[src/rtl/pixel_write_receiver.sv]
// pixel_write_receiver
//   Turns rising edges of print_enable into framebuffer writes. Each edge
//   captures one (x, y, colour) request; out-of-screen requests are dropped,
//   in-screen requests are turned into a linear address and queued in a small
//   FIFO, then issued to the framebuffer with a valid/ready style handshake.
//
// Ports
//   Clck          in   clock, rising edge
//   Reset         in   asynchronous active-low reset
//   paint_x_co    in   requested pixel x            [XW]
//   paint_y_co    in   requested pixel y            [YW]
//   color         in   requested pixel colour       [3]
//   print_enable  in   request strobe (edge-detected)
//   mem_ready     in   framebuffer accepts a write this cycle
//   clear_flags   in   synchronous clear of overflow / dropped_count
//   mem_addr      out  framebuffer write address    [AW]
//   mem_data      out  framebuffer write colour     [3]
//   mem_we        out  framebuffer write request
//   busy          out  requests pending or a write outstanding
//   overflow      out  sticky: a request was lost to a full FIFO
//   dropped_count out  saturating count of dropped requests [8]
module pixel_write_receiver #(
  parameter int SCR_WIDTH  = 160,
  parameter int SCR_HEIGHT = 120,
  parameter int XW         = 8,
  parameter int YW         = 7,
  parameter int AW         = 15,
  parameter int DEPTH      = 4
) (
  input  logic          Clck,
  input  logic          Reset,
  input  logic [XW-1:0] paint_x_co,
  input  logic [YW-1:0] paint_y_co,
  input  logic [2:0]    color,
  input  logic          print_enable,
  input  logic          mem_ready,
  input  logic          clear_flags,
  output logic [AW-1:0] mem_addr,
  output logic [2:0]    mem_data,
  output logic          mem_we,
  output logic          busy,
  output logic          overflow,
  output logic [7:0]    dropped_count
);

  localparam int PW = (DEPTH > 1) ? $clog2(DEPTH) : 1;
  localparam int CW = $clog2(DEPTH + 1);

  typedef enum logic {
    IDLE  = 1'b0,
    ISSUE = 1'b1
  } state_t;

  state_t r_state;
  state_t w_state_nx;

  logic          r_pe_prev;
  logic          r_overflow;
  logic [7:0]    r_dropped;

  logic [AW-1:0] r_fifo_addr [DEPTH];
  logic [2:0]    r_fifo_data [DEPTH];
  logic [PW-1:0] r_rd;
  logic [PW-1:0] r_wr;
  logic [CW-1:0] r_count;

  logic [AW-1:0] r_mem_addr;
  logic [2:0]    r_mem_data;

  logic          w_cap;
  logic          w_in_range;
  logic [AW-1:0] w_addr;
  logic          w_xfer;
  logic          w_push_ok;
  logic          w_push;
  logic          w_full_drop;
  logic          w_drop;
  logic [CW-1:0] w_count_after_pop;
  logic [CW-1:0] w_count_nx;
  logic [PW-1:0] w_rd_nx;
  logic          w_load;
  logic [AW-1:0] w_head_addr;
  logic [2:0]    w_head_data;

  function automatic logic [PW-1:0] ptr_inc(input logic [PW-1:0] p);
    return (p == PW'(DEPTH - 1)) ? '0 : p + 1'b1;
  endfunction

  // ---------------------------------------------------------------- capture
  assign w_cap      = print_enable & ~r_pe_prev;
  assign w_in_range = (32'(paint_x_co) < 32'(SCR_WIDTH)) &&
                      (32'(paint_y_co) < 32'(SCR_HEIGHT));
  assign w_addr     = AW'(32'(paint_y_co) * 32'(SCR_WIDTH) + 32'(paint_x_co));

  // The entry being offered on mem_addr/mem_data stays in the FIFO (and in
  // r_count) until its transfer cycle, so ISSUE is exactly "count != 0" and a
  // freed slot can be refilled in the very cycle it transfers.
  assign w_xfer      = (r_state == ISSUE) & mem_ready;
  assign w_push_ok   = (r_count < CW'(DEPTH)) | w_xfer;
  assign w_push      = w_cap & w_in_range & w_push_ok;
  assign w_full_drop = w_cap & w_in_range & ~w_push_ok;
  assign w_drop      = w_cap & (~w_in_range | ~w_push_ok);

  assign w_count_after_pop = r_count - CW'(w_xfer);
  assign w_count_nx        = w_count_after_pop + CW'(w_push);
  assign w_rd_nx           = w_xfer ? ptr_inc(r_rd) : r_rd;

  // ------------------------------------------------------------------- FIFO
  always_ff @(posedge Clck or negedge Reset) begin
    if (!Reset) begin
      r_rd    <= '0;
      r_wr    <= '0;
      r_count <= '0;
    end else begin
      r_rd    <= w_rd_nx;
      r_count <= w_count_nx;
      if (w_push) r_wr <= ptr_inc(r_wr);
    end
  end

  always_ff @(posedge Clck) begin
    if (w_push) begin
      r_fifo_addr[r_wr] <= w_addr;
      r_fifo_data[r_wr] <= color;
    end
  end

  // -------------------------------------------------------------------- FSM
  always_ff @(posedge Clck or negedge Reset) begin
    if (!Reset) r_state <= IDLE;
    else        r_state <= w_state_nx;
  end

  always_comb begin
    w_state_nx = r_state;
    case (r_state)
      IDLE:    if (w_push) w_state_nx = ISSUE;
      ISSUE:   if (w_xfer && (w_count_nx == '0)) w_state_nx = IDLE;
      default: w_state_nx = IDLE;
    endcase
  end

  // Next head: a request arriving into an otherwise empty queue is forwarded
  // straight to the output registers, giving one-cycle latency.
  always_comb begin
    w_load      = 1'b0;
    w_head_addr = r_fifo_addr[w_rd_nx];
    w_head_data = r_fifo_data[w_rd_nx];
    if (w_count_after_pop == '0) begin
      w_head_addr = w_addr;
      w_head_data = color;
    end
    case (r_state)
      IDLE:    w_load = w_push;
      ISSUE:   w_load = w_xfer & (w_count_nx != '0);
      default: w_load = 1'b0;
    endcase
  end

  always_ff @(posedge Clck or negedge Reset) begin
    if (!Reset) begin
      r_mem_addr <= '0;
      r_mem_data <= '0;
    end else if (w_load) begin
      r_mem_addr <= w_head_addr;
      r_mem_data <= w_head_data;
    end
  end

  // ------------------------------------------------------- edge and flags
  always_ff @(posedge Clck or negedge Reset) begin
    if (!Reset) begin
      r_pe_prev  <= 1'b1;
      r_overflow <= 1'b0;
      r_dropped  <= '0;
    end else begin
      r_pe_prev <= print_enable;
      if (clear_flags) begin
        r_overflow <= 1'b0;
        r_dropped  <= {7'd0, w_drop};
      end else begin
        if (w_full_drop) r_overflow <= 1'b1;
        if (w_drop && (r_dropped != 8'hFF)) r_dropped <= r_dropped + 8'd1;
      end
    end
  end

  assign mem_we        = (r_state == ISSUE);
  assign mem_addr      = r_mem_addr;
  assign mem_data      = r_mem_data;
  assign busy          = (r_count != '0) | mem_we;
  assign overflow      = r_overflow;
  assign dropped_count = r_dropped;

endmodule

[config.mk]
export PLATFORM = asap7
export DESIGN_NAME = pixel_write_receiver
export DESIGN_NICKNAME = d
export VERILOG_FILES = /design/src/rtl/pixel_write_receiver.sv
export SDC_FILE = /design/constraint.sdc
export NUM_CORES = 1
export LEC_CHECK = 0
export ABC_CLOCK_PERIOD_IN_PS = 430
export BUFFER_PORTS_ARGS = -buffer_cell BUFx2_ASAP7_75t_R
export CORE_ASPECT_RATIO = 1.1
export CORE_MARGIN = 1
export CORE_UTILIZATION = 30
export CORNER = TC
export CTS_BUF_LIST = BUFx2_ASAP7_75t_R
export CTS_CLUSTER_DIAMETER = 20
export DETAILED_ROUTE_END_ITERATION = 10
export GPL_TIMING_DRIVEN = 0
export PLACE_DENSITY_LB_ADDON = 0.1
export REMOVE_ABC_BUFFERS = 1
export SLEW_MARGIN = 15
export SYNTH_ARGS = -nofsm -noshare
export SYNTH_HDL_FRONTEND = slang
export SYNTH_SLANG_ARGS = --single-unit
[constraint.sdc]
# times in ps, capacitances in fF
create_clock -name Clck -period 430 [get_ports Clck]
set_input_delay 43 -clock Clck [delete_from_list [all_inputs] [get_ports Clck]]
set_output_delay 43 -clock Clck [all_outputs]
set_load 10 [all_outputs]
[asap7_excerpts/config.mk]
# Some lines of asap7/config.mk
# A value set with ?= is a default, which the design's own settings replace.
export DONT_USE_CELLS          = *x1p*_ASAP7* *xp*_ASAP7*
export DONT_USE_CELLS          += SDF* ICG*
export PLACE_DENSITY ?= 0.60
export MIN_ROUTING_LAYER       ?= M2
export MIN_CLK_ROUTING_LAYER   ?= M4
export MAX_ROUTING_LAYER       ?= M7
[asap7_excerpts/tech.lef]
# Some lines of asap7/lef/asap7_tech_1x_201209.lef
LAYER M2
  TYPE ROUTING ;
  DIRECTION HORIZONTAL ;
  WIDTH 0.018 ;
  PITCH 0.045 0.036 ;
END M2
LAYER M3
  TYPE ROUTING ;
  DIRECTION VERTICAL ;
  PITCH 0.036 ;
  WIDTH 0.018 ;
END M3
LAYER M4
  TYPE ROUTING ;
  DIRECTION HORIZONTAL ;
  PITCH 0.048 ;
  WIDTH 0.024 ;
END M4
LAYER M5
  TYPE ROUTING ;
  DIRECTION VERTICAL ;
  PITCH 0.048 ;
  WIDTH 0.024 ;
END M5
LAYER M6
  TYPE ROUTING ;
  DIRECTION HORIZONTAL ;
  PITCH 0.064 ;
  WIDTH 0.032 ;
END M6
LAYER M7
  TYPE ROUTING ;
  DIRECTION VERTICAL ;
  PITCH 0.064 ;
  WIDTH 0.032 ;
  TYPE ROUTING ;
  DIRECTION VERTICAL ;
END M7
# Some lines of asap7/lef/asap7sc7p5t_28_R_1x_220121a.lef
SITE asap7sc7p5t
  CLASS CORE ;
  SIZE 0.054 BY 0.270 ;
END asap7sc7p5t
[asap7_excerpts/setRC.tcl]
# Some lines of asap7/setRC.tcl
# Resistance in kohm and capacitance in fF, per um of wire. Final timing uses extracted values instead.
set_layer_rc -layer M2 -resistance 4.62311E-02 -capacitance 1.84542E-01
set_layer_rc -layer M3 -resistance 3.63251E-02 -capacitance 1.53955E-01
set_layer_rc -layer M4 -resistance 2.03083E-02 -capacitance 1.89434E-01
set_layer_rc -layer M5 -resistance 1.93005E-02 -capacitance 1.71593E-01
set_layer_rc -layer M6 -resistance 1.18619E-02 -capacitance 1.76146E-01
set_layer_rc -layer M7 -resistance 1.25311E-02 -capacitance 1.47030E-01
set_wire_rc -signal -resistance 3.23151E-02 -capacitance 1.73323E-01
set_wire_rc -clock -resistance 5.13971E-02 -capacitance 1.44549E-01
[asap7_excerpts/cells.lib]
/* Excerpt of the cell library that the flow read, with its values unchanged. It holds, for a
   selection of cell families, the type with the most total area after synthesis of the first run.
   It also covers part of the worst setup path after synthesis of the first run. Delay tables are
   given for some arcs of that path. Of an arc's conditions, only those that set its delay on the
   path are kept. Units and nominal conditions, the same in each file, are given once. Everything
   else is left out. */
/* asap7/lib/NLDM/asap7sc7p5t_AO_RVT_TT_nldm_211120.lib.gz */
library (asap7sc7p5t_AO_RVT_TT_nldm_211120) {
  delay_model : table_lookup;
  capacitive_load_unit (1,ff);
  leakage_power_unit : "1pW";
  time_unit : "1ps";
  voltage_unit : "1V";
  input_threshold_pct_fall : 50;
  input_threshold_pct_rise : 50;
  nom_temperature : 25;
  nom_voltage : 0.7;
  output_threshold_pct_fall : 50;
  output_threshold_pct_rise : 50;
  slew_lower_threshold_pct_fall : 10;
  slew_lower_threshold_pct_rise : 10;
  slew_upper_threshold_pct_fall : 90;
  slew_upper_threshold_pct_rise : 90;
  operating_conditions (PVT_0P7V_25C) {
    process : 1;
    temperature : 25;
    voltage : 0.7;
  }
  cell (AO21x1_ASAP7_75t_R) {
    area : 0.08748;
    leakage_power () {
      value : 121.333;
    }
    pin (Y) {
      direction : output;
      function : "(A1 * A2) + (B)";
    }
    pin (A1) {
      direction : input;
      capacitance : 0.556025;
    }
    pin (A2) {
      direction : input;
      capacitance : 0.57002;
    }
    pin (B) {
      direction : input;
      capacitance : 0.570737;
    }
  }
}
/* asap7/lib/NLDM/asap7sc7p5t_OA_RVT_TT_nldm_211120.lib.gz */
library (asap7sc7p5t_OA_RVT_TT_nldm_211120) {
  cell (OA21x2_ASAP7_75t_R) {
    area : 0.10206;
    leakage_power () {
      value : 177.822;
    }
    pin (Y) {
      direction : output;
      function : "(A1 * B) + (A2 * B)";
    }
    pin (A1) {
      direction : input;
      capacitance : 0.554684;
    }
    pin (A2) {
      direction : input;
      capacitance : 0.584891;
    }
    pin (B) {
      direction : input;
      capacitance : 0.572654;
    }
  }
}
/* asap7/lib/NLDM/asap7sc7p5t_SEQ_RVT_TT_nldm_220123.lib */
library (asap7sc7p5t_SEQ_RVT_TT_nldm_220123) {
  cell (DFFHQNx1_ASAP7_75t_R) {
    area : 0.2916;
    leakage_power () {
      value : 229.737;
    }
    pin (QN) {
      direction : output;
      function : "IQN";
    }
    pin (CLK) {
      direction : input;
      capacitance : 0.474736;
    }
    pin (D) {
      direction : input;
      capacitance : 0.558822;
    }
    ff (IQN,IQNN) {
      clocked_on : "CLK";
      next_state : "!D";
    }
  }
}
/* asap7/lib/NLDM/asap7sc7p5t_SIMPLE_RVT_TT_nldm_211120.lib.gz */
library (asap7sc7p5t_SIMPLE_RVT_TT_nldm_211120) {
  lu_table_template (delay_template_7x7_x1) {
    variable_1 : input_net_transition;
    variable_2 : total_output_net_capacitance;
  }
  cell (AND2x2_ASAP7_75t_R) {
    area : 0.08748;
    pin (Y) {
      direction : output;
      function : "(A * B)";
      timing () {
        related_pin : "B";
        timing_sense : positive_unate;
        timing_type : combinational;
        cell_fall (delay_template_7x7_x1) {
          index_1 ("5, 10, 20, 40, 80, 160, 320");
          index_2 ("1.44, 2.88, 5.76, 11.52, 23.04, 46.08, 92.16");
          values ( \
            "19.0076, 22.1021, 27.4, 37.0981, 55.9564, 93.4625, 168.359", \
            "20.6979, 23.8095, 29.1045, 38.8141, 57.6798, 95.1968, 170.106", \
            "24.3725, 27.4639, 32.7735, 42.4365, 61.305, 98.8263, 173.737", \
            "30.8326, 34.0313, 39.3245, 49.0644, 67.8802, 105.382, 180.273", \
            "39.9316, 43.3393, 48.9381, 58.8166, 77.7734, 115.191, 190.062", \
            "52.7046, 56.5145, 62.5248, 72.6568, 91.5942, 129.17, 203.843", \
            "70.514, 74.9035, 81.5415, 92.181, 111.274, 148.692, 223.792" \
          );
        }
      }
    }
    pin (A) {
      direction : input;
      capacitance : 0.483326;
    }
    pin (B) {
      direction : input;
      capacitance : 0.526322;
    }
  }
  cell (FAx1_ASAP7_75t_R) {
    area : 0.20412;
    pin (CON) {
      direction : output;
      function : "(!A * !B) + (!A * !CI) + (!B * !CI)";
      timing () {
        related_pin : "B";
        timing_sense : negative_unate;
        timing_type : combinational;
        when : "(!A * CI)";
        cell_rise (delay_template_7x7_x1) {
          index_1 ("5, 10, 20, 40, 80, 160, 320");
          index_2 ("0.72, 1.44, 2.88, 5.76, 11.52, 23.04, 46.08");
          values ( \
            "20.7294, 26.5292, 37.8687, 60.2859, 104.902, 193.974, 371.953", \
            "22.0323, 27.8644, 39.2851, 61.7625, 106.419, 195.523, 373.518", \
            "25.1712, 31.0582, 42.4856, 65.0766, 109.92, 198.8, 376.758", \
            "31.3969, 37.3889, 48.8179, 71.462, 115.987, 204.983, 383.017", \
            "40.8673, 48.7859, 62.1696, 84.9943, 129.449, 218.753, 396.811", \
            "53.9354, 64.2032, 82.0379, 110.416, 156.685, 245.6, 424.186", \
            "71.8345, 85.1595, 108.977, 146.849, 206.758, 299.772, 477.498" \
          );
        }
      }
    }
    pin (SN) {
      direction : output;
      function : "(A * B * !CI) + (A * !B * CI) + (!A * B * CI) + (!A * !B * !CI)";
    }
    pin (A) {
      direction : input;
      capacitance : 1.82696;
    }
    pin (B) {
      direction : input;
      capacitance : 1.99671;
    }
    pin (CI) {
      direction : input;
      capacitance : 1.49446;
    }
  }
  cell (NOR2x1_ASAP7_75t_R) {
    area : 0.08748;
    leakage_power () {
      value : 82.0628;
    }
    pin (Y) {
      direction : output;
      function : "(!A * !B)";
    }
    pin (A) {
      direction : input;
      capacitance : 1.00136;
    }
    pin (B) {
      direction : input;
      capacitance : 1.01718;
    }
  }
}
# The excerpt's cells in the synthesized netlist of the first run
[synth_cell_usage]
columns = ["lib_cell", "count", "area_um2"]
rows = [
  ["DFFHQNx1", 72, 20.995],
  ["AO21x1", 66, 5.774],
  ["OA21x2", 56, 5.715],
  ["NOR2x1", 37, 3.237],
  ["AND2x2", 22, 1.925],
  ["FAx1", 4, 0.816],
  ["types not in the excerpt (31)", 347, 45.038],
  ["all cells", 604, 83.500],
]

# Worst setup path after synthesis of the first run, arc by arc
# Ideal clock, no wire load.
[synth_path_start]
kind = "input -> register"
input_arrival_ps = 43.0
[synth_path_arcs]
columns = ["lib_cell", "pins", "edges", "in_slew_ps", "output_load_fF", "cell_delay_ps"]
rows = [
  ["BUFx2", "A->Y", "rise->rise", 0.0, 7.67, 28.6],
  ["XNOR2x2", "B->Y", "rise->fall", 37.1, 2.00, 43.0],
  ["FAx1", "B->CON", "fall->rise", 13.9, 4.19, 50.8],
  ["XNOR2x2", "A->Y", "rise->fall", 90.7, 0.84, 49.4],
  ["XNOR2x2", "B->Y", "fall->fall", 11.0, 1.87, 28.7],
  ["NAND2x1", "A->Y", "fall->rise", 13.5, 1.99, 18.6],
  ["NOR2x1", "B->Y", "rise->fall", 30.9, 3.14, 24.2],
  ["AND2x2", "B->Y", "fall->fall", 29.8, 1.49, 27.7],
  ["FAx1", "CI->SN", "fall->fall", 10.5, 2.91, 79.7],
  ["NAND2x1", "A->Y", "fall->rise", 63.1, 0.39, 23.6],
  ["OA211x2", "B->Y", "rise->rise", 22.9, 0.56, 28.7],
  ["AO21x1", "B->Y", "rise->rise", 10.9, 0.56, 15.1],
]
[synth_capture]
arrival_ps = 461.1
t_required_ps = 409.6
setup_slack_ps = -51.5

==> reports/metrics.cfg, run 1 <==
[worst_hold_path]
min_from = paint_x_co[0]
hp-class = input port to flip-flop
hold-path-cell-count = 3
hold_end = r_fifo_addr[0][0]

[run]
drv_cap = 0

[synthesis]
synth_cell_type_count = 37
ys_top_cells_by_area = DFFHQNx1, DFFASRHQNx1, AO21x1, OA21x2, AOI211x1
yosysTopAreaCellShare_pct = 25.1
yosys.area.top_type = DFFHQNx1
synthCells = 604
seq_area_frac_synth_pct = 41.5
netlist_area_um2 = 83.5
synth_ff_type = DFFHQNx1
synth_warnings = 1
async_flop_share_pct = 33.3
ys_ff_latch = 108
syn_area_per_cell_um2 = 0.138

[sta]
layout_min_cycle_time_ps = 409
hold_violations = 0
setup_ws_ps = 20.5
maxSlewHeadroom_pct = 22.6
grt_setup_unrepaired = false
fin_tns_setup_ps = 0
final.period_utilization_pct = 95.2
slew_viol_final = 0
setup_viol = 0
worstMarginPinSlew_ps = 248
fmax_mhz = 2440
skew_ps = 10.1

[drt]
ant_nets = 0
drt_first_pass_iters = 4
vias = 5968
remaining_drc_errors = 0
viasPerCell = 7.11
drt_iter0_markers = 88
drt_wl_total_mm = 1.95
wl_per_cell_um = 2.32

[clock_network]
clkLatencyLatePin_ps = 75
clockBufferDepth = 2
root_buffer = BUFx2
cts_buffers = 9
path_clk_slew_ps = 52
htreeDepth = 3
cts_tree = done
clock-sinks = 108

[floorplanning]
initial_core_util_pct = 30.4
die_h_um = 19.5
core_area_um2 = 274
rows = 64
fp.dieW_um = 17.9
dieArea_um2 = 349
ioPinCount = 52

[place]
dp_hpwl_mm = 1.24
io_buffers = 51
pre_cts_slack_ps = -170
placed_cells = 784
post_dp_cell_area_um2 = 90.3
gp_congestion = 0.538

[worst_setup_path]
slowest_stage = FAx1
worst-path-max-fanout = 13
critPathArrivalTime_ps = 480
critPathTopFamily = compound AO/OA/AOI/OAI gates
worst-path-buf-inv = 4
crit_chain = BUFx3 -> XOR2x2 -> AND3x1 -> INVx1 -> FAx1 -> BUFx3 -> AND3x1 -> OA21x2 -> AO21x1 -> AO221x2 -> AND2x2 -> FAx1 -> BUFx3 -> NAND2x1 -> OA211x2 -> AO21x1
required_ps = 501
reg2reg_to = mem_addr[5]
startpoint_type = input port
r2r_slack_ps = 33
end_kind = flip-flop
critPathMaxStageDelay_ps = 48
crit_top_cell = BUFx3
critical_path_class = input port to flip-flop
reg2regPathDepth = 10
rr_startpoint = mem_we

[grt]
grt_pass1_vias = 5502
grt_pass1_wl_mm = 2.98
track_usage_pct = 6.78
grt_overflow = 0
grt_max_degree = 37

[pwr]
p_leak_uw = 0.0701
powerDensity_nw_per_um2 = 18000
vdd_drop_max_uv = 4840

[cells_and_area]
antenna_cells = 0
fin_nets = 733
fin_util_pct = 34.7
stdcell_count = 839
finalInstanceArea_um2 = 95.1
syn_to_final_growth_pct = 14.0
layout-drive-gt1-share_pct = 35.3

[run_status]
outcome = finished, final reports clean

synth_stat cells, types with 2 or more instances:
cell type,n
AO221x1,9
FAx1,4
AND3x1,19
DFFHQNx1,72
AOI211x1,24
AO21x1,66
OR4x1,4
XNOR2x2,14
INVx1,48
XOR2x2,8
NOR2x1,37
DFFASRHQNx1,36
AND2x2,22
NAND2x1,36
OA21x2,56
BUFx2,38
OAI21x1,15
AOI21x1,16
INVx4,2
OA211x2,23
AND4x1,5
OR2x2,4
OAI22x1,2
BUFx3,2
OR3x1,28
MAJx2,3
stage by stage:
| step | hold WS (ps) | power, uW |
|---|---|---|
| 2_1_floorplan | 16.3 | 1390 |
| 3_3_place_gp | 50.7 | 1530 |
| 3_5_place_dp | 51.1 | 1560 |
| 4_1_cts | 0.294 | 1710 |
| 5_1_grt | 0.00960 | 1780 |
| 6_report | 6.58 | 1710 |
flip-flops by register name (all words and copies together), names as in the netlist:
register	count
overflow	1
r_wr	2
r_fifo_data	12
r_count	3
mem_addr	15
mem_data	3
r_pe_prev	1
mem_we	1
dropped_count	8
r_fifo_addr	60
r_rd	2
layer usage:
metal	vias up	track usage [%]	wire, um
M1	2244	-	-
M2	3394	15.7	807
M3	282	14.0	969
M4	48	1.36	120
M5	0	1.77	49
M6	0	0	0
M7	-	0	0
cells in the final DEF (no fill, tap or decap), drive strengths merged, types with 2 or more instances in the layout:
master	Yosys	routed
AOI21	16	16
OR2	4	4
OA21	56	57
AND3	19	19
TIEHI	1	36
MAJ	3	3
FA	4	4
XOR2	8	8
OR4	4	4
XNOR2	14	14
AOI211	24	24
AO21	67	67
AO221	9	9
OAI22	2	2
AND2	22	22
NAND2	36	36
DFFHQN	72	72
OA211	23	23
DFFASRHQN	36	36
INV	50	57
OR3	28	28
BUF	43	106
OAI21	15	15
AND4	5	5
NOR2	37	37
cell type report:
type	instances	area [um2]
Multi-Input combinational cell	403	43.4
Timing Repair Buffer	97	8.06
Timing Repair inverter	1	0.0875
Tap cell	128	3.73
Fill cell	1323	179
Tie cell	36	1.57
Clock buffer	9	0.656
Sequential cell	108	34.6
Clock inverter	7	0.729
Inverter	50	2.30
where the power goes:
group / switching (uW) / total [uW] / internal [uW]
Combinational: 506 / 943 / 437
Sequential: 101 / 635 / 533
Clock: 104 / 133 / 28.3
worst max-delay path by stage:
| stage | start | endpoint | slack, ps | depth (start not counted) |
|---|---|---|---|---|
| finish | paint_y_co[3] | mem_addr[13] | 21 | 16 |
| global route | paint_y_co[3] | mem_addr[13] | 6 | 16 |
| CTS | paint_y_co[3] | mem_addr[13] | 2 | 16 |
| detailed placement | paint_y_co[3] | mem_addr[13] | -170 | 14 |
| global placement | mem_we | mem_data[2] | -284 | 7 |
| floorplan | mem_we | mem_data[2] | -147 | 7 |
cells by family after synthesis:
group                      Yosys count  share of synthesized area [%]
adders and majority gates            7                           1.45
AOI/OAI and AO/OA                  216                           29.2
DFF                                108                           41.5
xor gates and xnor gates            22                           4.23
buffers and inverters               93                           6.88
and+or+nand+nor                    157                           16.7
other                                1                         0.0524
worst register-to-register path, delay by kind of cell (launching register included):
family	cells	stage delay [ps]
AO/OA/AOI/OAI	4	134
AND/OR/NAND/NOR	2	65
buffers and inverters	4	113
flip-flops	1	83
repair_timing:
action                                 CTS  global route
setup buffers                            8             4
setup endpoints to repair               22             4
cloned                                   2             0
pin swaps                                5             3
endpoints found under the hold margin   53            13
resized for setup                        5             2
hold buffers                            17             6
No activity file was read; power rests on OpenSTA's default activity.
==> run 2: changes to the inputs <==
- CORE_UTILIZATION: 30 -> 35
- SLEW_MARGIN: 15 -> unset
==> reports/metrics.cfg, run 2 (synthesis results as in run 1) <==
[sta]
setup_viol = 0  ; unchanged
hold_violations = 0  ; unchanged
layout_min_cycle_time_ps = 423  ; +13.8 ps
fmax_mhz = 2360  ; -3.3%
worstMarginPinSlew_ps = 268  ; +20.6 ps
grt_setup_unrepaired = true
hold_ws_ps = 6.20  ; -0.384 ps
maxSlewHeadroom_pct = 16.2  ; -6.4 points
final.period_utilization_pct = 98.4  ; +3.2 points
slew_viol_final = 0  ; unchanged
skew_ps = 9.71  ; -0.421 ps
fin_tns_setup_ps = 0  ; unchanged

[worst_setup_path]
cp-startpoint = paint_y_co[3]
slowest_stage = XOR2x2
required_ps = 502  ; about the same
crit_cells = 16  ; unchanged
critPathArrivalTime_ps = 495  ; +15 ps
worst-path-max-fanout = 13  ; unchanged
reg2reg_to = mem_addr[8]
critPathMaxStageDelay_ps = 47  ; about the same
reg2regPathDepth = 7  ; -3
startpoint_type = input port
rr_startpoint = mem_we
critPathTopFamily = compound AO/OA/AOI/OAI gates
end_kind = flip-flop
worst-path-buf-inv = 4  ; unchanged
crit_chain = BUFx2 -> XOR2x2 -> AND3x1 -> INVx1 -> FAx1 -> BUFx3 -> AND3x1 -> OA21x2 -> AO21x1 -> AO221x1 -> AND2x2 -> FAx1 -> BUFx3 -> NAND2x1 -> OA211x2 -> AO21x1
critical_path_class = input port to flip-flop
r2r_slack_ps = 30  ; -2 ps

[cells_and_area]
multi_input_area_um2 = 43.3  ; about the same
antenna_cells = 0  ; unchanged
largest_reg_flops = 60  ; unchanged
layout-drive-gt1-share_pct = 33.9  ; -1.4 points
final_common_cell = BUFx2
fin_nets = 722  ; -1.5%
seq_area_um2 = 34.6  ; unchanged
stdcell_count = 818  ; -2.5%
regMostFlops = r_fifo_addr
finalInstanceArea_um2 = 93.6  ; -1.6%
final_cell_mix = BUFx2, DFFHQNx1, AO21x1
fillers = 1181  ; -11%
syn_to_final_growth_pct = 12.2

[grt]
grt_pass1_vias = 5420  ; -1.5%
grt_overflow = 0  ; unchanged
track_usage_pct = 7.51  ; +0.74 points
grt_pass1_wl_mm = 2.89  ; -3.0%
grt_max_degree = 38  ; +2.7%

[floorplanning]
die_h_um = 18.2  ; -6.7%
dieArea_um2 = 304  ; -13%
core_area_um2 = 234  ; -15%
rows = 59  ; -7.8%
ioPinCount = 52  ; unchanged
initial_core_util_pct = 35.7  ; +5.2 points
fp.dieW_um = 16.7  ; -6.6%

[place]
gp_congestion = 0.541  ; +0.63%
io_buffers = 51  ; unchanged
placed_cells = 768  ; -2.0%
dp_hpwl_mm = 1.17  ; -5.9%
post_dp_cell_area_um2 = 89.2  ; -1.2%

[drt]
wl_m4_um = 103  ; -14%
ant_nets = 0  ; unchanged
m2Wirelength_um = 780  ; -3.3%
vias = 5884  ; -1.4%
wl_m3_um = 923  ; -4.7%
drt_first_pass_iters = 4  ; unchanged
wl_per_cell_um = 2.26  ; -2.4%
drt_iter0_markers = 126  ; +43%
viasPerCell = 7.19  ; +1.1%
drt_wl_total_mm = 1.85  ; -4.9%
remaining_drc_errors = 0  ; unchanged

[pwr]
powerDensity_nw_per_um2 = 18000  ; +0.25%
vdd_drop_max_uv = 4930  ; +2.0%
design_power_total_uw = 1690  ; -1.3%
p_leak_uw = 0.0678  ; -3.2%

[clock_network]
cts_buffers = 9  ; unchanged
htreeDepth = 3  ; unchanged
root_buffer = BUFx2
path_clk_slew_ps = 56  ; +4 ps
clockBufferDepth = 2  ; unchanged
clkLatencyLatePin_ps = 75  ; about the same
clock-sinks = 108  ; unchanged
cts_tree = done

[run]
drv_cap = 0  ; unchanged

[worst_hold_path]
hp-class = input port to asynchronous set/reset pin

[run_status]
outcome = finished, final reports clean

run 2: cell count changes in the layout (fill, tap and decap cells not counted), sizes merged:
cell / before / now
BUF: 106 / 97
INV: 57 / 55
run 2: how the worst max path moves through the flow:
stage                    to  slack [ps]
6_report       mem_addr[13]           7
5_1_grt        mem_addr[13]          -7
4_1_cts        mem_addr[13]           1
3_5_place_dp    mem_data[2]        -168
3_3_place_gp    mem_data[2]        -277
2_1_floorplan   mem_data[2]        -147
run 2: area by class of cell:
| class | instances | share of cell area, % |
|---|---|---|
| Inverter | 50 | 2.44 |
| Tie cell | 36 | 1.68 |
| Sequential cell | 108 | 37.0 |
| Timing Repair Buffer | 87 | 7.44 |
| Tap cell | 118 | 3.67 |
| Multi-Input combinational cell | 403 | 46.3 |
| Clock inverter | 6 | 0.701 |
| Clock buffer | 10 | 0.778 |
run 2: report_power, final:
part	switching [uW]	total (uW)	internal, uW
Combinational	495	924	428
Sequential	99.4	633	533
Clock	102	132	29.9
run 2: metrics by stage:
stage	worst slack, ps	utilization (%)
after global routing	-7.19	40.0
after CTS	1.29	39.5
after floorplan	-147	-
after detailed placement	-168	38.1
after global placement	-277	37.9
final	6.72	40.0
run 2: per-layer routing:
| layer | track usage (%) | share of wire [%] |
|---|---|---|
| M4 | 1.33 | 5.6 |
| M7 | 0 | 0 |
| M3 | 15.5 | 50 |
| M2 | 17.5 | 42 |
| M5 | 2.08 | 2.4 |
| M6 | 0 | 0 |
run 2: repair_timing:
item / in CTS / in global routing
hold buffers: 15 / 6
endpoints found under the setup margin: 23 / 7
setup buffers: 5 / 5
resized for setup: 4 / 0
pin swaps: 3 / 4
cloned: 1 / 0
hold endpoints to repair: 56 / 14
==> run 3: changes to the inputs <==
- ABC_AREA: unset -> 1
==> reports/metrics.cfg, run 3 <==
[clock_network]
htreeDepth = 3  ; unchanged
cts_buffers = 9  ; unchanged
clock-sinks = 108  ; unchanged
clockBufferDepth = 2  ; unchanged
cts_tree = done
clkLatencyLatePin_ps = 73  ; -2 ps
root_buffer = BUFx2
path_clk_slew_ps = 51  ; -6 ps

[pwr]
powerDensity_nw_per_um2 = 5120  ; -72%
vdd_drop_max_uv = 1320  ; -73%
design_power_total_uw = 477  ; -72%
p_leak_uw = 0.0816  ; +20%

[synthesis]
synth_ff_type = DFFHQNx1
async_flop_share_pct = 33.3  ; unchanged
synthCells = 620  ; +2.6%
ys_top_cells_by_area = DFFHQNx1, DFFASRHQNx1, AO21x1, NOR2x1, OAI21x1
syn_area_per_cell_um2 = 0.134  ; -2.8%
seq_area_frac_synth_pct = 41.6  ; +0.11 points
synth_warnings = 1  ; unchanged
synth_cell_type_count = 33  ; -11%
ys_top_cells_by_count = AO21x1, NOR2x1, DFFHQNx1
yosysMostFrequentCell = AO21x1
netlist_area_um2 = 83.3  ; -0.26%
ys_ff_latch = 108  ; unchanged
yosysTopAreaCellShare_pct = 25.2  ; +0.066 points
yosys.area.top_type = DFFHQNx1

[place]
io_buffers = 51  ; unchanged
dp_hpwl_mm = 1.10  ; -5.7%
gp_congestion = 0.523  ; -3.4%

[worst_setup_path]
slowest_stage = DFFASRHQNx1
end_kind = flip-flop
critPathArrivalTime_ps = 467  ; -28 ps
worst-path-max-fanout = 34  ; +21
crit_chain = INVx3 -> NAND2x2 -> NOR2x1 -> NOR2x2 -> INVx4 -> AO21x1 -> AO21x1 -> AOI21x1 -> AOI21x1 -> OAI21x1
critPathMaxStageDelay_ps = 86  ; +39 ps
worst-path-buf-inv = 2  ; -2
critPathTopFamily = simple AND/OR/NAND/NOR gates
required_ps = 482  ; -20 ps
startpoint_type = flip-flop
critical_path_class = flip-flop to flip-flop

[drt]
drt_first_pass_iters = 3  ; -1
wl_per_cell_um = 2.02  ; -11%
dr.max_layer_used = M5
wl_m4_um = 76  ; -26%
m2Wirelength_um = 722  ; -7.4%
drt_wl_total_mm = 1.69  ; -9.0%
wl_m3_um = 851  ; -7.8%
vias = 5359  ; -8.9%
drt_iter0_markers = 64  ; -49%
viasPerCell = 6.42  ; -11%
remaining_drc_errors = 0  ; unchanged
ant_nets = 0  ; unchanged

[sta]
hold_violations = 0  ; unchanged
setup_viol = 0  ; unchanged
hold_ws_ps = 6.86  ; +0.664 ps
skew_ps = 7.84  ; -1.87 ps
maxSlewHeadroom_pct = 43.2  ; +27 points
slew_viol_final = 0  ; unchanged
worstMarginPinSlew_ps = 182  ; -86.4 ps
grt_setup_unrepaired = false
fmax_mhz = 2410  ; +1.9%
final.period_utilization_pct = 96.6  ; -1.9 points
fin_tns_setup_ps = 0  ; unchanged
layout_min_cycle_time_ps = 415  ; -8.05 ps

[grt]
track_usage_pct = 6.94  ; -0.57 points
grt_max_degree = 37  ; -2.6%
grt_pass1_wl_mm = 2.67  ; -7.8%
grt_overflow = 0  ; unchanged
grt_pass1_vias = 5245  ; -3.2%

[run]
drv_cap = 0  ; unchanged

[worst_hold_path]
hp-class = input port to flip-flop

[floorplanning]
core_area_um2 = 233  ; -0.37%
die_h_um = 18.2  ; -0.12%
ioPinCount = 52  ; unchanged
dieArea_um2 = 304  ; -0.23%
fp.dieW_um = 16.7  ; -0.11%
initial_core_util_pct = 35.7  ; +0.038 points
rows = 59  ; unchanged

[cells_and_area]
fin_nets = 739  ; +2.4%
final_cell_mix = AO21x1, NOR2x1, BUFx2
syn_to_final_growth_pct = 11.9
regMostFlops = r_fifo_addr
largest_reg_flops = 60  ; unchanged
antenna_cells = 0  ; unchanged
layout-drive-gt1-share_pct = 27.1  ; -6.8 points
final_common_cell = AO21x1

[run_status]
outcome = finished, final reports clean

==> run 3: changes by cell type in the layout (fill, tap and decap cells not counted), sizes merged, moves of 10 or more <==
cell,change
BUF,-10
INV,+22
OR3,-19
NOR2,+46
OA21,-25
AOI211,-24
AO22,+11
XOR2,+13
AND3,-12
NAND2,-13
OAI21,+20
AO21,+51
NAND3,+20
OA211,-22
==> run 3: area by class of cell <==
class | count | area (um2)
inverter | 71 | 3.22
tie | 36 | 1.57
fill | 1154 | 140
clock buffer | 10 | 0.729
sequential | 108 | 34.6
timing repair buffer | 77 | 6.39
multi-input combinational | 409 | 42.9
clock inverter | 6 | 0.365
tap | 118 | 3.44
==> run 3: kinds of logic after synthesis <==
logic type / after synthesis / share of synthesized area, %
xor gates and xnor gates: 26 / 5.01
DFF: 108 / 41.6
and+or+nand+nor: 170 / 20.5
adders and majority gates: 6 / 1.30
buffers and inverters: 103 / 7.14
AOI/OAI and AO/OA: 206 / 24.4
other: 1 / 0.0525
==> run 3: where the power goes <==
part | switching, uW | leakage (uW) | internal [uW]
sequential | 1.55 | 0.0215 | 270
clock | 98.0 | 0.00101 | 27.8
combinational | 50.9 | 0.0590 | 28.2
==> run 3: layer usage <==
layer | up-vias | GRT usage (%)
M1 | 2163 | -
M2 | 2986 | 15.9
M3 | 175 | 14.7
M4 | 35 | 1.21
M5 | 0 | 1.81
M6 | 0 | 0
M7 | - | 0
==> run 3: path summary, 6_finish.rpt <==
path	startpoint	endpoint	slack, ps	depth (start not counted)
worst max-delay path	mem_we	mem_addr[12]	15	10
worst min register to register	r_fifo_addr[3][9]	r_fifo_addr[3][9]	50	1
worst max register to register	mem_we	mem_addr[12]	15	10
max in group asynchronous	Reset	r_pe_prev	342	2
worst min-delay path	color[2]	r_fifo_data[1][2]	7	3
min in group asynchronous	Reset	r_count[2]	10	2
==> run 3: repair_timing <==
item,CTS,global route
gates resized for setup,7,1
setup buffers,2,0
cloned,1,0
hold endpoints to repair,48,7
endpoints found under the setup margin,24,18
hold buffers,14,3
pin swaps,2,0
==> run 3: per-stage QoR <==
step           util, %  setup WS, ps  instances  instance area, um2
2_1_floorplan        -         -98.1        623                82.0
3_3_place_gp      38.3          -215        792                89.2
3_5_place_dp      38.7          -215        799                90.3
4_1_cts           39.9         0.308        832                93.0
5_1_grt           40.0          3.81        835                93.2
6_report          40.0          14.8        835                93.2
==> run 3: worst reg2reg max path: stages, from the launching register on <==
cell	delay [ps]
DFFASRHQNx1	86
INVx3	20
NAND2x2	20
NOR2x1	32
NOR2x2	58
INVx4	65
AO21x1	40
AO21x1	25
AOI21x1	16
AOI21x1	17
OAI21x1	16
